`config.mk`:
```
export PLATFORM = ihp-sg13g2
export DESIGN_NAME = dot_product
export DESIGN_NICKNAME = d
export VERILOG_FILES = /design/src/rtl/npu_pkg.sv /design/src/rtl/adder_tree.sv /design/src/rtl/dot_product.sv
export SDC_FILE = /design/constraint.sdc
export NUM_CORES = 1
export LEC_CHECK = 0
export BUFFER_PORTS_ARGS = -buffer_cell sg13g2_buf_1
export CORE_ASPECT_RATIO = 1.1
export CORE_MARGIN = 20
export CORE_UTILIZATION = 49
export CTS_CLUSTER_DIAMETER = 150
export CTS_CLUSTER_SIZE = 6
export DETAILED_ROUTE_END_ITERATION = 16
export MAX_ROUTING_LAYER = Metal4
export PLACE_DENSITY = 0.74
export SETUP_SLACK_MARGIN = 0.1
export SYNTH_ARGS = -nofsm -noshare
export SYNTH_HDL_FRONTEND = slang
export SYNTH_SLANG_ARGS = --single-unit
```
`constraint.sdc`:
```
create_clock -name clk -period 4.2 [get_ports clk]
set_input_delay 0.21 -clock clk [delete_from_list [all_inputs] [get_ports clk]]
set_output_delay 0.21 -clock clk [all_outputs]
set_load 0.01 [all_outputs]
```
`src/rtl/npu_pkg.sv`:
```
// Shared NPU defaults and small elaboration-time helpers.
package npu_pkg;

  localparam int unsigned NPU_N          = 4;
  localparam int unsigned NPU_DATA_WIDTH = 8;
  localparam int unsigned NPU_ACC_WIDTH  = 32;

  // Number of live partial sums at tree level lvl when starting from n terms.
  function automatic int unsigned level_count(int unsigned n, int unsigned lvl);
    return (n + (32'd1 << lvl) - 32'd1) >> lvl;
  endfunction

endpackage

```
`src/rtl/adder_tree.sv`:
```
// Balanced binary adder tree over N signed ACC_WIDTH terms; wraps modulo 2^ACC_WIDTH.
module adder_tree
  import npu_pkg::*;
#(
  parameter int unsigned N         = NPU_N,
  parameter int unsigned ACC_WIDTH = NPU_ACC_WIDTH
) (
  input  logic [N*ACC_WIDTH-1:0]        terms_i,
  output logic signed [ACC_WIDTH-1:0]   sum_o
);

  localparam int unsigned LEVELS = (N > 1) ? $clog2(N) : 0;

  logic signed [ACC_WIDTH-1:0] lvl [LEVELS+1][N];

  always_comb begin
    for (int unsigned l = 0; l <= LEVELS; l++) begin
      for (int unsigned j = 0; j < N; j++) begin
        lvl[l][j] = '0;
      end
    end
    for (int unsigned j = 0; j < N; j++) begin
      lvl[0][j] = terms_i[j*ACC_WIDTH +: ACC_WIDTH];
    end
    for (int unsigned l = 0; l < LEVELS; l++) begin
      for (int unsigned j = 0; j < N/2; j++) begin
        if (j < level_count(N, l) / 2) begin
          lvl[l+1][j] = lvl[l][2*j] + lvl[l][2*j+1];
        end
      end
      // An unpaired last element is forwarded untouched to the next level.
      if (level_count(N, l) % 2 == 1) begin
        lvl[l+1][level_count(N, l) / 2] = lvl[l][level_count(N, l) - 1];
      end
    end
  end

  assign sum_o = lvl[LEVELS][0];

endmodule

```
`src/rtl/dot_product.sv`:
```
// Signed N-element dot product: combinational result plus a one-cycle registered copy.
module dot_product
  import npu_pkg::*;
#(
  parameter int unsigned N          = NPU_N,
  parameter int unsigned DATA_WIDTH = NPU_DATA_WIDTH,
  parameter int unsigned ACC_WIDTH  = NPU_ACC_WIDTH
) (
  input  logic                          clk,
  input  logic                          rst_n,
  input  logic [N*DATA_WIDTH-1:0]       x,
  input  logic [N*DATA_WIDTH-1:0]       w,
  input  logic                          in_valid,
  output logic signed [ACC_WIDTH-1:0]   dp,
  output logic signed [ACC_WIDTH-1:0]   dp_q,
  output logic                          out_valid
);

  localparam int unsigned PW = 2 * DATA_WIDTH;

  logic signed [PW-1:0]    prod [N];
  logic [N*ACC_WIDTH-1:0]  terms;

  always_comb begin
    terms = '0;
    for (int unsigned i = 0; i < N; i++) begin
      prod[i] = PW'(signed'(x[i*DATA_WIDTH +: DATA_WIDTH]))
              * PW'(signed'(w[i*DATA_WIDTH +: DATA_WIDTH]));
      terms[i*ACC_WIDTH +: ACC_WIDTH] = ACC_WIDTH'(prod[i]);
    end
  end

  adder_tree #(
    .N         (N),
    .ACC_WIDTH (ACC_WIDTH)
  ) u_tree (
    .terms_i (terms),
    .sum_o   (dp)
  );

  always_ff @(posedge clk) begin
    if (!rst_n) begin
      dp_q      <= '0;
      out_valid <= 1'b0;
    end else begin
      out_valid <= in_valid;
      if (in_valid) begin
        dp_q <= dp;
      end
    end
  end

endmodule

```
==> Word-level counts from Yosys, hierarchy flattened <==
Index checks and enable logic that the tools add are counted.
{ "word_totals": {"reg_bits": 33, "input_bits": 67, "out_inout_bits": 65, "word_cells": 9} }
{ "op_classes": {"addsub": 3, "multipliers": 4} }
{ "ops": {"columns": ["op", "n"], "rows": [
  ["8-bit by 8-bit multiplier with 16-bit output", 4],
  ["16-bit by 16-bit adder with 17-bit output", 2],
  ["32-bit adder", 1]
]} }

==> Longest topological paths before layout <==
Gate-level depths: netlist of the first run.
{ "logic_depth": {"depth_word": 3, "mapped_depth": 36, "mapped_depth_nobuf": 27} }

==> Cells and area by module <==
From an unflattened synthesis of the first run, not the netlist that was laid out.
{ "hier_totals": {"cells_unflattened": 3299, "hier_area_um2": 34691.7} }
{ "modules_own_cells": {"columns": ["mod", "instances", "cells_each", "area_per_inst_um2", "seq_area_each_um2"], "rows": [
  ["dot_product", 1, 2515, 26583.9, 1616.6],
  ["adder_tree", 1, 784, 8107.8, 0.0]
]} }

==> Least setup slack after synthesis of the first run <==
No wires, ideal clock.
{ "synth_timing": {"kind": "input to output", "start": "input x[2]", "end": "output dp[18]", "t_arrival_ns": 4.023, "required_ns": 3.990, "path_slack_ns": -0.033, "stages": 32, "path_buffers": 5, "cell_sequence": "buf_4 -> nand2_1 -> xnor2_1 -> xnor2_1 -> nand2_1 -> a21o_1 -> buf_1 -> xnor2_1 -> xnor2_1 -> xnor2_1 -> mux2_1 -> o21ai_1 -> xor2_1 -> xnor2_1 -> a21oi_2 -> a221oi_1 -> nor3_1 -> o21ai_1 -> a21oi_2 -> buf_8 -> o21ai_1 -> a21oi_2 -> nor4_2 -> xnor2_1 -> nor2_2 -> a21oi_1 -> a221oi_1 -> buf_4 -> o21ai_1 -> inv_1 -> a21oi_1 -> buf_1"} }
{ "synth_between": {"elab_chain_len": 3} }
{ "synth_lines": {"columns": ["item", "line", "text"], "rows": [
  ["start: declaration", "dot_product.sv:11", "input logic [N*DATA_WIDTH-1:0] x,"],
  ["8-bit by 8-bit multiplier with 16-bit output", "dot_product.sv:28", "* PW'(signed'(w[i*DATA_WIDTH +: DATA_WIDTH]));"],
  ["16-bit by 16-bit adder with 17-bit output", "adder_tree.sv:28", "lvl[l+1][j] = lvl[l][2*j] + lvl[l][2*j+1];"],
  ["32-bit adder", "adder_tree.sv:28", null],
  ["end: declaration", "dot_product.sv:14", "output logic signed [ACC_WIDTH-1:0] dp,"]
]} }
Every way passes these cells.

==> Worst setup path after layout of the first run <==
{ "layout_timing": {"start": "input x[27]", "end": "output dp[13]"} }
The elaborated chain is that of the path after synthesis.

==> impl_results.rst, run 1 <==
.. list-table::
   :header-rows: 1

   * - Metric
     - Value
   * - Setup slack after layout
     - -0.2937 ns
   * - Antenna violation net count after detailed routing
     - 0
   * - Startpoint of the worst-slack reg-to-reg timing path
     - dp_q[15]$_SDFFE_PN0P_
   * - Minimum setup slack among reg-to-reg paths
     - 3.62 ns
   * - Diodes inserted
     - 0
   * - Type of element capturing the critical path
     - output port
   * - Mean Syn Cell Area
     - 10.45 sq um
   * - Max Freq
     - 222.5 MHz
   * - Hold path startpoint
     - rst_n
   * - Number of global-route vias before repair
     - 20035
   * - Beginning of the critical path
     - x[27]
   * - Number of placement rows
     - 69
   * - Final-stage net count
     - about 3900
   * - Cts-stage hold buffer count
     - 0
   * - Crit path max fanout
     - 5
   * - Number of max-fanout violations in the final report
     - 0
   * - Post-Route WL
     - 74910 um
   * - Startpoint types
     - input pin
   * - Critical path arrival
     - 4.28 ns
   * - Slew @ Worst Pin
     - roughly 0.44 ns
   * - Clock skew
     - 0 ns
   * - CTS tree
     - built
   * - PortBufs
     - 131
   * - Most numerous cell on the critical path
     - sg13g2_buf_1
   * - Buffer type at the clock tree root
     - sg13g2_buf_8
   * - Required time of the critical path
     - 3.99 ns
   * - Final worst hold slack
     - roughly 0.22 ns
   * - Number of cells traversed by the worst register-to-register path
     - 3
   * - Initial Util
     - 0.5002
   * - Floorplan die area
     - ~86000 sq um
   * - Sink Count
     - 19
   * - CP Capture Point
     - dp[13]
   * - Sequential cell area fraction in the yosys report
     - 0.02955
   * - Worst path max stage delay
     - 0.21 ns
   * - Run status
     - finished with violations
   * - Class of the tightest hold or removal check
     - in -> reg
   * - Number of levels the H-tree was split into
     - 2
   * - DR iter-0 viols
     - 1478
   * - Critical path depth
     - 39
   * - Post-synthesis instance total
     - roughly 3000
   * - Clock period minus worst slack
     - 4.494 ns
   * - Flip-flop and latch count after synthesis
     - 19
   * - Die Height
     - 305.9 um
   * - Total buffers and inverters traversed by the critical path
     - 17
   * - Mean routed wirelength per cell
     - 19.39 um
   * - Insertion delay of the later-clocked pin in the worst-skew pair
     - 0.15 ns
   * - Total of max-cap violations
     - 0
   * - Initial DRT Pass Iterations
     - 5
   * - Final setup violation count
     - 28
   * - Critical path class
     - in -> out
   * - Synthesized area
     - 31500 sq um
   * - Number of failing hold endpoints at the final stage
     - 0
   * - Failing checks
     - setup timing
   * - Worst slew margin
     - 0.8257
   * - Post-route clock period utilization
     - 1.070
   * - Overflow left after global routing
     - 0
   * - Top delay family on crit path
     - buffers and inverters
   * - Die width
     - 281.7 um
   * - Slowest CP cell
     - sg13g2_xor2_1
   * - Terminus of the critical flop-to-flop path
     - dp_q[15]$_SDFFE_PN0P_
   * - Share of final-layout standard cells stronger than drive strength 1
     - 0.08853
   * - Via-per-instance ratio
     - 5.739
   * - Post-synth top flop
     - sg13g2_dfrbpq_1
   * - Number of antenna violations at the first check in global routing
     - 0
   * - Wire length of the first global-routing pass
     - 117100 um
   * - Core area
     - around 63000 sq um
   * - Clock edge transition at the registers on the reported setup and hold paths
     - 0.04 ns
   * - Number of pins with negative max-slew slack in the final report
     - 0
   * - Setup repair after global routing missed its margin
     - yes
   * - Via count
     - 22171
   * - Number of unique standard cell types used by synthesis
     - 37
   * - Well-tap cell count
     - 0
   * - Final weighted congestion in routability-driven placement
     - ~0.7
   * - DRC viols
     - 0
   * - Dpl hpwl
     - 59140 um
   * - Tot GR Track Use
     - 0.1487
   * - Total I/O pin count
     - roughly 130
   * - Total clock buffers created by CTS
     - 5
   * - Maximum buffer depth of the clock tree
     - 2
   * - Count of yosys warnings during synthesis
     - 1
   * - Pin count of the biggest net entering global routing
     - 9
   * - Synthesis-to-layout area growth
     - 22.50%
routing by layer:
| metal | wire length [um] | GRT usage |
|---|---|---|
| Metal2 | 39470 | 0.2834 |
| Metal3 | 29830 | 0.1568 |
| Metal4 | 5613 | 0.003416 |
| Metal5 | 0 | - |
through the flow:
| stage | worst slack (ns) | area (sq um) | setup TNS, ns | std cells | utilization |
|---|---|---|---|---|---|
| after floorplan | 0.1096 | 31630 | 0 | 3033 | - |
| after global placement | -0.09516 | 35370 | -0.9829 | 3654 | 0.5617 |
| after detailed placement | -0.2350 | 35370 | -3.693 | 3654 | 0.5617 |
| after CTS | -0.007280 | 37720 | -0.05571 | 3807 | 0.5990 |
| after global routing | -0.6425 | 38580 | -15.89 | 3863 | 0.6127 |
| final | -0.2937 | 38580 | -5.843 | 3863 | 0.6127 |
state kept, by name, summed over array words and instances (netlist names):
register   cells
dp_q          18
out_valid      1
timing repair:
item                                    4_1_cts  5_1_grt
setup buffers                               147       56
gates resized for setup                     191       90
pin swaps                                   155      130
endpoints found under the setup margin       22       32
cell usage after synthesis (12+ instances only):
library cell,n,area share
sg13g2_xnor2_1,417,0.19
sg13g2_buf_1,184,0.042
sg13g2_inv_1,93,0.016
sg13g2_buf_2,62,0.018
sg13g2_a21oi_1,206,0.059
sg13g2_a21o_1,59,0.024
sg13g2_xor2_1,159,0.073
sg13g2_buf_8,45,0.034
sg13g2_buf_4,35,0.016
sg13g2_a22oi_1,52,0.018
sg13g2_nor4_1,13,0.0045
sg13g2_or2_1,60,0.017
sg13g2_a21oi_2,12,0.0055
sg13g2_nor2_1,260,0.060
sg13g2_nand2b_1,80,0.023
sg13g2_nand3b_1,17,0.0069
sg13g2_and3_1,13,0.0052
sg13g2_o21ai_1,311,0.090
sg13g2_or3_1,13,0.0052
sg13g2_nand3_1,58,0.017
sg13g2_nand2_1,471,0.11
sg13g2_nand4_1,34,0.012
sg13g2_a221oi_1,55,0.025
sg13g2_and2_1,86,0.025
sg13g2_nor2b_1,76,0.022
sg13g2_mux2_1,25,0.014
sg13g2_dfrbpq_1,19,0.030
sg13g2_nor3_1,63,0.018
logic make-up after synthesis:
logic type                Yosys count  share of synthesized area
muxes                              25                    0.01440
AOI/OAI and AO/OA                 695                     0.2215
other                               1                  0.0002304
xor gates and xnor gates          576                     0.2655
buffers and inverters             422                     0.1305
DFF                                19                    0.02955
and+or+nand+nor                  1277                     0.3383
placed cells by master (no fill, tap or decap), types with 58 or more instances in the layout:
cell	count
sg13g2_nor2b_1	74
sg13g2_inv_1	92
sg13g2_a21oi_1	179
sg13g2_buf_2	147
sg13g2_xor2_1	159
sg13g2_nand3_1	58
sg13g2_o21ai_1	311
sg13g2_or2_1	60
sg13g2_buf_1	927
sg13g2_buf_8	69
sg13g2_a21o_1	59
sg13g2_nor2_1	252
sg13g2_nand2b_1	80
sg13g2_xnor2_1	417
sg13g2_nand2_1	442
sg13g2_and2_1	84
cell type report:
class,count,area (sq um)
timing repair buffer,1153,10070
inverter,93,509.8
fill,3642,24390
sequential,19,930.8
tie,19,137.9
clock inverter,1,5.443
multi-input combinational,2573,26820
clock buffer,5,117.9
worst reg2reg max path, stage by stage (launching register included):
cell and delay, ns:
sg13g2_dfrbpq_1 0.23, sg13g2_nor2b_1 0.13, sg13g2_a21oi_1 0.05, sg13g2_nor2_1 0.06
worst min path at each step:
stage                                 end  cells past startpoint
global placement    dp_q[30]$_SDFFE_PN0P_                      2
finish               out_valid$_SDFF_PN0_                      2
global route         out_valid$_SDFF_PN0_                      2
detailed placement   dp_q[8]$_SDFFE_PN0P_                      2
floorplan            out_valid$_SDFF_PN0_                      1
CTS                  out_valid$_SDFF_PN0_                      2
Power of run 1 is left out: the tool's default activity adds up to more than one toggle a clock period on the data nets, which glitch-free logic cannot reach.
==> run 2: changes to the inputs <==
- CORE_UTILIZATION: 49 -> 45
- PLACE_DENSITY: 0.74 -> 0.69
==> run 2 against run 1 <==
- the flow still finishes with violations (setup timing)
- die area is 7.7% higher
- critical path depth stayed put
- first-iteration DRC count is 26% lower
- cell count is 0.31% higher
- non-clock buffer count is 12 higher
- worst setup slack better by 0.15 ns
==> impl_results.rst, run 2 (synthesized netlist as in run 1, its figures left out) <==
.. list-table::
   :header-rows: 1

   * - Metric
     - Value
   * - Startpoint types
     - input pin
   * - Final-stage net count
     - 3943
   * - Most common cell after layout, fill and taps aside
     - sg13g2_buf_1
   * - Maximum buffer depth of the clock tree
     - 2
   * - Tot GR Track Use
     - 0.1364
   * - Floorplan die area
     - 92780 sq um
   * - Critical path arrival
     - 4.14 ns
   * - Number of max-fanout violations in the final report
     - 0
   * - Type of element capturing the critical path
     - output port
   * - Run status
     - finished with violations
   * - Via-per-instance ratio
     - roughly 5.6
   * - Final Cell Area
     - 38330 sq um
   * - Required time of the critical path
     - 3.99 ns
   * - Final weighted congestion in routability-driven placement
     - 0.6444
   * - Register cell area after layout
     - 930.8 sq um
   * - Initial DRT Pass Iterations
     - 4
   * - Number of inserted filler cells in the final layout
     - 4231
   * - Metal3 routed WL
     - 29800 um
   * - Via count
     - 21595
   * - Number of placement rows
     - 72
   * - Overflow left after global routing
     - 0
   * - Slowest CP cell
     - sg13g2_a221oi_1
   * - Clock skew
     - 0 ns
   * - CTS tree
     - built
   * - Final setup violation count
     - 21
   * - Insertion delay of the later-clocked pin in the worst-skew pair
     - 0.16 ns
   * - Wire length of the first global-routing pass
     - 116300 um
   * - Post-Route WL
     - 72710 um
   * - Total buffers and inverters traversed by the critical path
     - 19
   * - Total of max-cap violations
     - 0
   * - Sum of routed wire segments on Metal2
     - 38790 um
   * - Setup total negative slack
     - -2.226 ns
   * - Share of final-layout standard cells stronger than drive strength 1
     - 0.07819
   * - Antenna violation net count after detailed routing
     - 0
   * - Post-route clock period utilization
     - 1.035
   * - Synthesis-to-layout area growth
     - 21.71%
   * - Class of the tightest hold or removal check
     - in -> reg
   * - Worst slew margin
     - 0.8310
   * - Mean routed wirelength per cell
     - 18.76 um
   * - Pin count of the biggest net entering global routing
     - 9
   * - Setup slack after layout
     - -0.1461 ns
   * - Sink Count
     - 19
   * - Well-tap cell count
     - 0
   * - DRC viols
     - 0
   * - Area occupied by multi-input gates
     - 26720 sq um
   * - Max Freq
     - 230.1 MHz
   * - Dpl cell area
     - 35710 sq um
   * - Critical path class
     - in -> out
   * - Die Height
     - 317.5 um
   * - Largest registers
     - dp_q: 18 flops, out_valid: 1 flops
   * - Commonest non-fill, non-tap cells in the layout
     - sg13g2_buf_1, sg13g2_nand2_1, sg13g2_xnor2_1
   * - Initial Util
     - 0.4592
   * - Clock period minus worst slack
     - approximately 4.3 ns
   * - Cts-stage hold buffer count
     - 0
   * - DR iter-0 viols
     - 1090
   * - Core area
     - 68580 sq um
   * - Die width
     - just under 300 um
   * - Worst path max stage delay
     - 0.22 ns
   * - Number of antenna violations at the first check in global routing
     - 0
   * - Dpl hpwl
     - 60110 um
   * - Number of global-route vias before repair
     - 20169
   * - Flip-flop count of the largest register, all copies and words added
     - 18
   * - Minimum setup slack among reg-to-reg paths
     - 3.59 ns
   * - Number of failing hold endpoints at the final stage
     - 0
   * - Diodes inserted
     - 0
   * - Register with the highest flop count
     - dp_q
   * - Crit path max fanout
     - 8
   * - Failing checks
     - setup timing
   * - Routed length on Metal4
     - 4123 um
   * - Clock edge transition at the registers on the reported setup and hold paths
     - 0.03 ns
   * - Total I/O pin count
     - 132
   * - Setup repair after global routing missed its margin
     - yes
   * - Buffer type at the clock tree root
     - sg13g2_buf_8
   * - Slew @ Worst Pin
     - 0.4237 ns
   * - Most numerous cell on the critical path
     - sg13g2_buf_1
   * - Number of levels the H-tree was split into
     - 2
   * - PortBufs
     - 131
   * - Top delay family on crit path
     - buffers and inverters
   * - Number of pins with negative max-slew slack in the final report
     - 0
   * - Total clock buffers created by CTS
     - 5
-- run 2: stage by stage --
stage	std cells	utilization	worst slack, ns	hold slack, ns
after global routing	3875	0.5589	-0.5263	0.2657
after floorplan	3033	-	0.1096	0.3013
final	3875	0.5589	-0.1461	0.2747
after CTS	3828	0.5494	-0.001614	0.2469
after detailed placement	3706	0.5206	-0.2089	0.2976
after global placement	3706	0.5206	-0.09816	0.2899
-- run 2: cell type report --
class | instances | area share
clock buffer | 5 | 0.003077
clock inverter | 1 | 0.0001420
inverter | 93 | 0.01321
multi-input combinational | 2573 | 0.6970
sequential | 19 | 0.02428
tie | 19 | 0.003597
timing repair buffer | 1165 | 0.2587
-- run 2: worst reg2reg max path: cells and delay by family (launching register included) --
kind / cells / stage delay [ns]
simple gates: 2 / 0.20
compound gates: 1 / 0.05
flops: 1 / 0.24
-- run 2: worst paths after layout --
check                              from               endpoint  cells after the start
setup / recovery                   w[1]                 dp[11]                     39
hold / removal                 in_valid  dp_q[14]$_SDFFE_PN0P_                      4
setup reg to reg  dp_q[15]$_SDFFE_PN0P_  dp_q[15]$_SDFFE_PN0P_                      3
hold reg to reg   dp_q[10]$_SDFFE_PN0P_  dp_q[10]$_SDFFE_PN0P_                      2
-- run 2: repair_timing --
action / 4_1_cts / 5_1_grt
cloned: 0 / 0
setup buffers: 116 / 47
endpoints found under the setup margin: 22 / 29
gates resized for setup: 161 / 68
pin swaps: 159 / 115
-- run 2: routing by layer --
| layer | GRT usage | part of all wire | vias up |
|---|---|---|---|
| Metal1 | - | - | 11570 |
| Metal3 | 0.1506 | 0.41 | 657 |
| Metal5 | - | 0 | - |
| Metal4 | 0.001738 | 0.057 | 0 |
| Metal2 | 0.2532 | 0.53 | 9368 |
Power of run 2 is left out for the same reason.
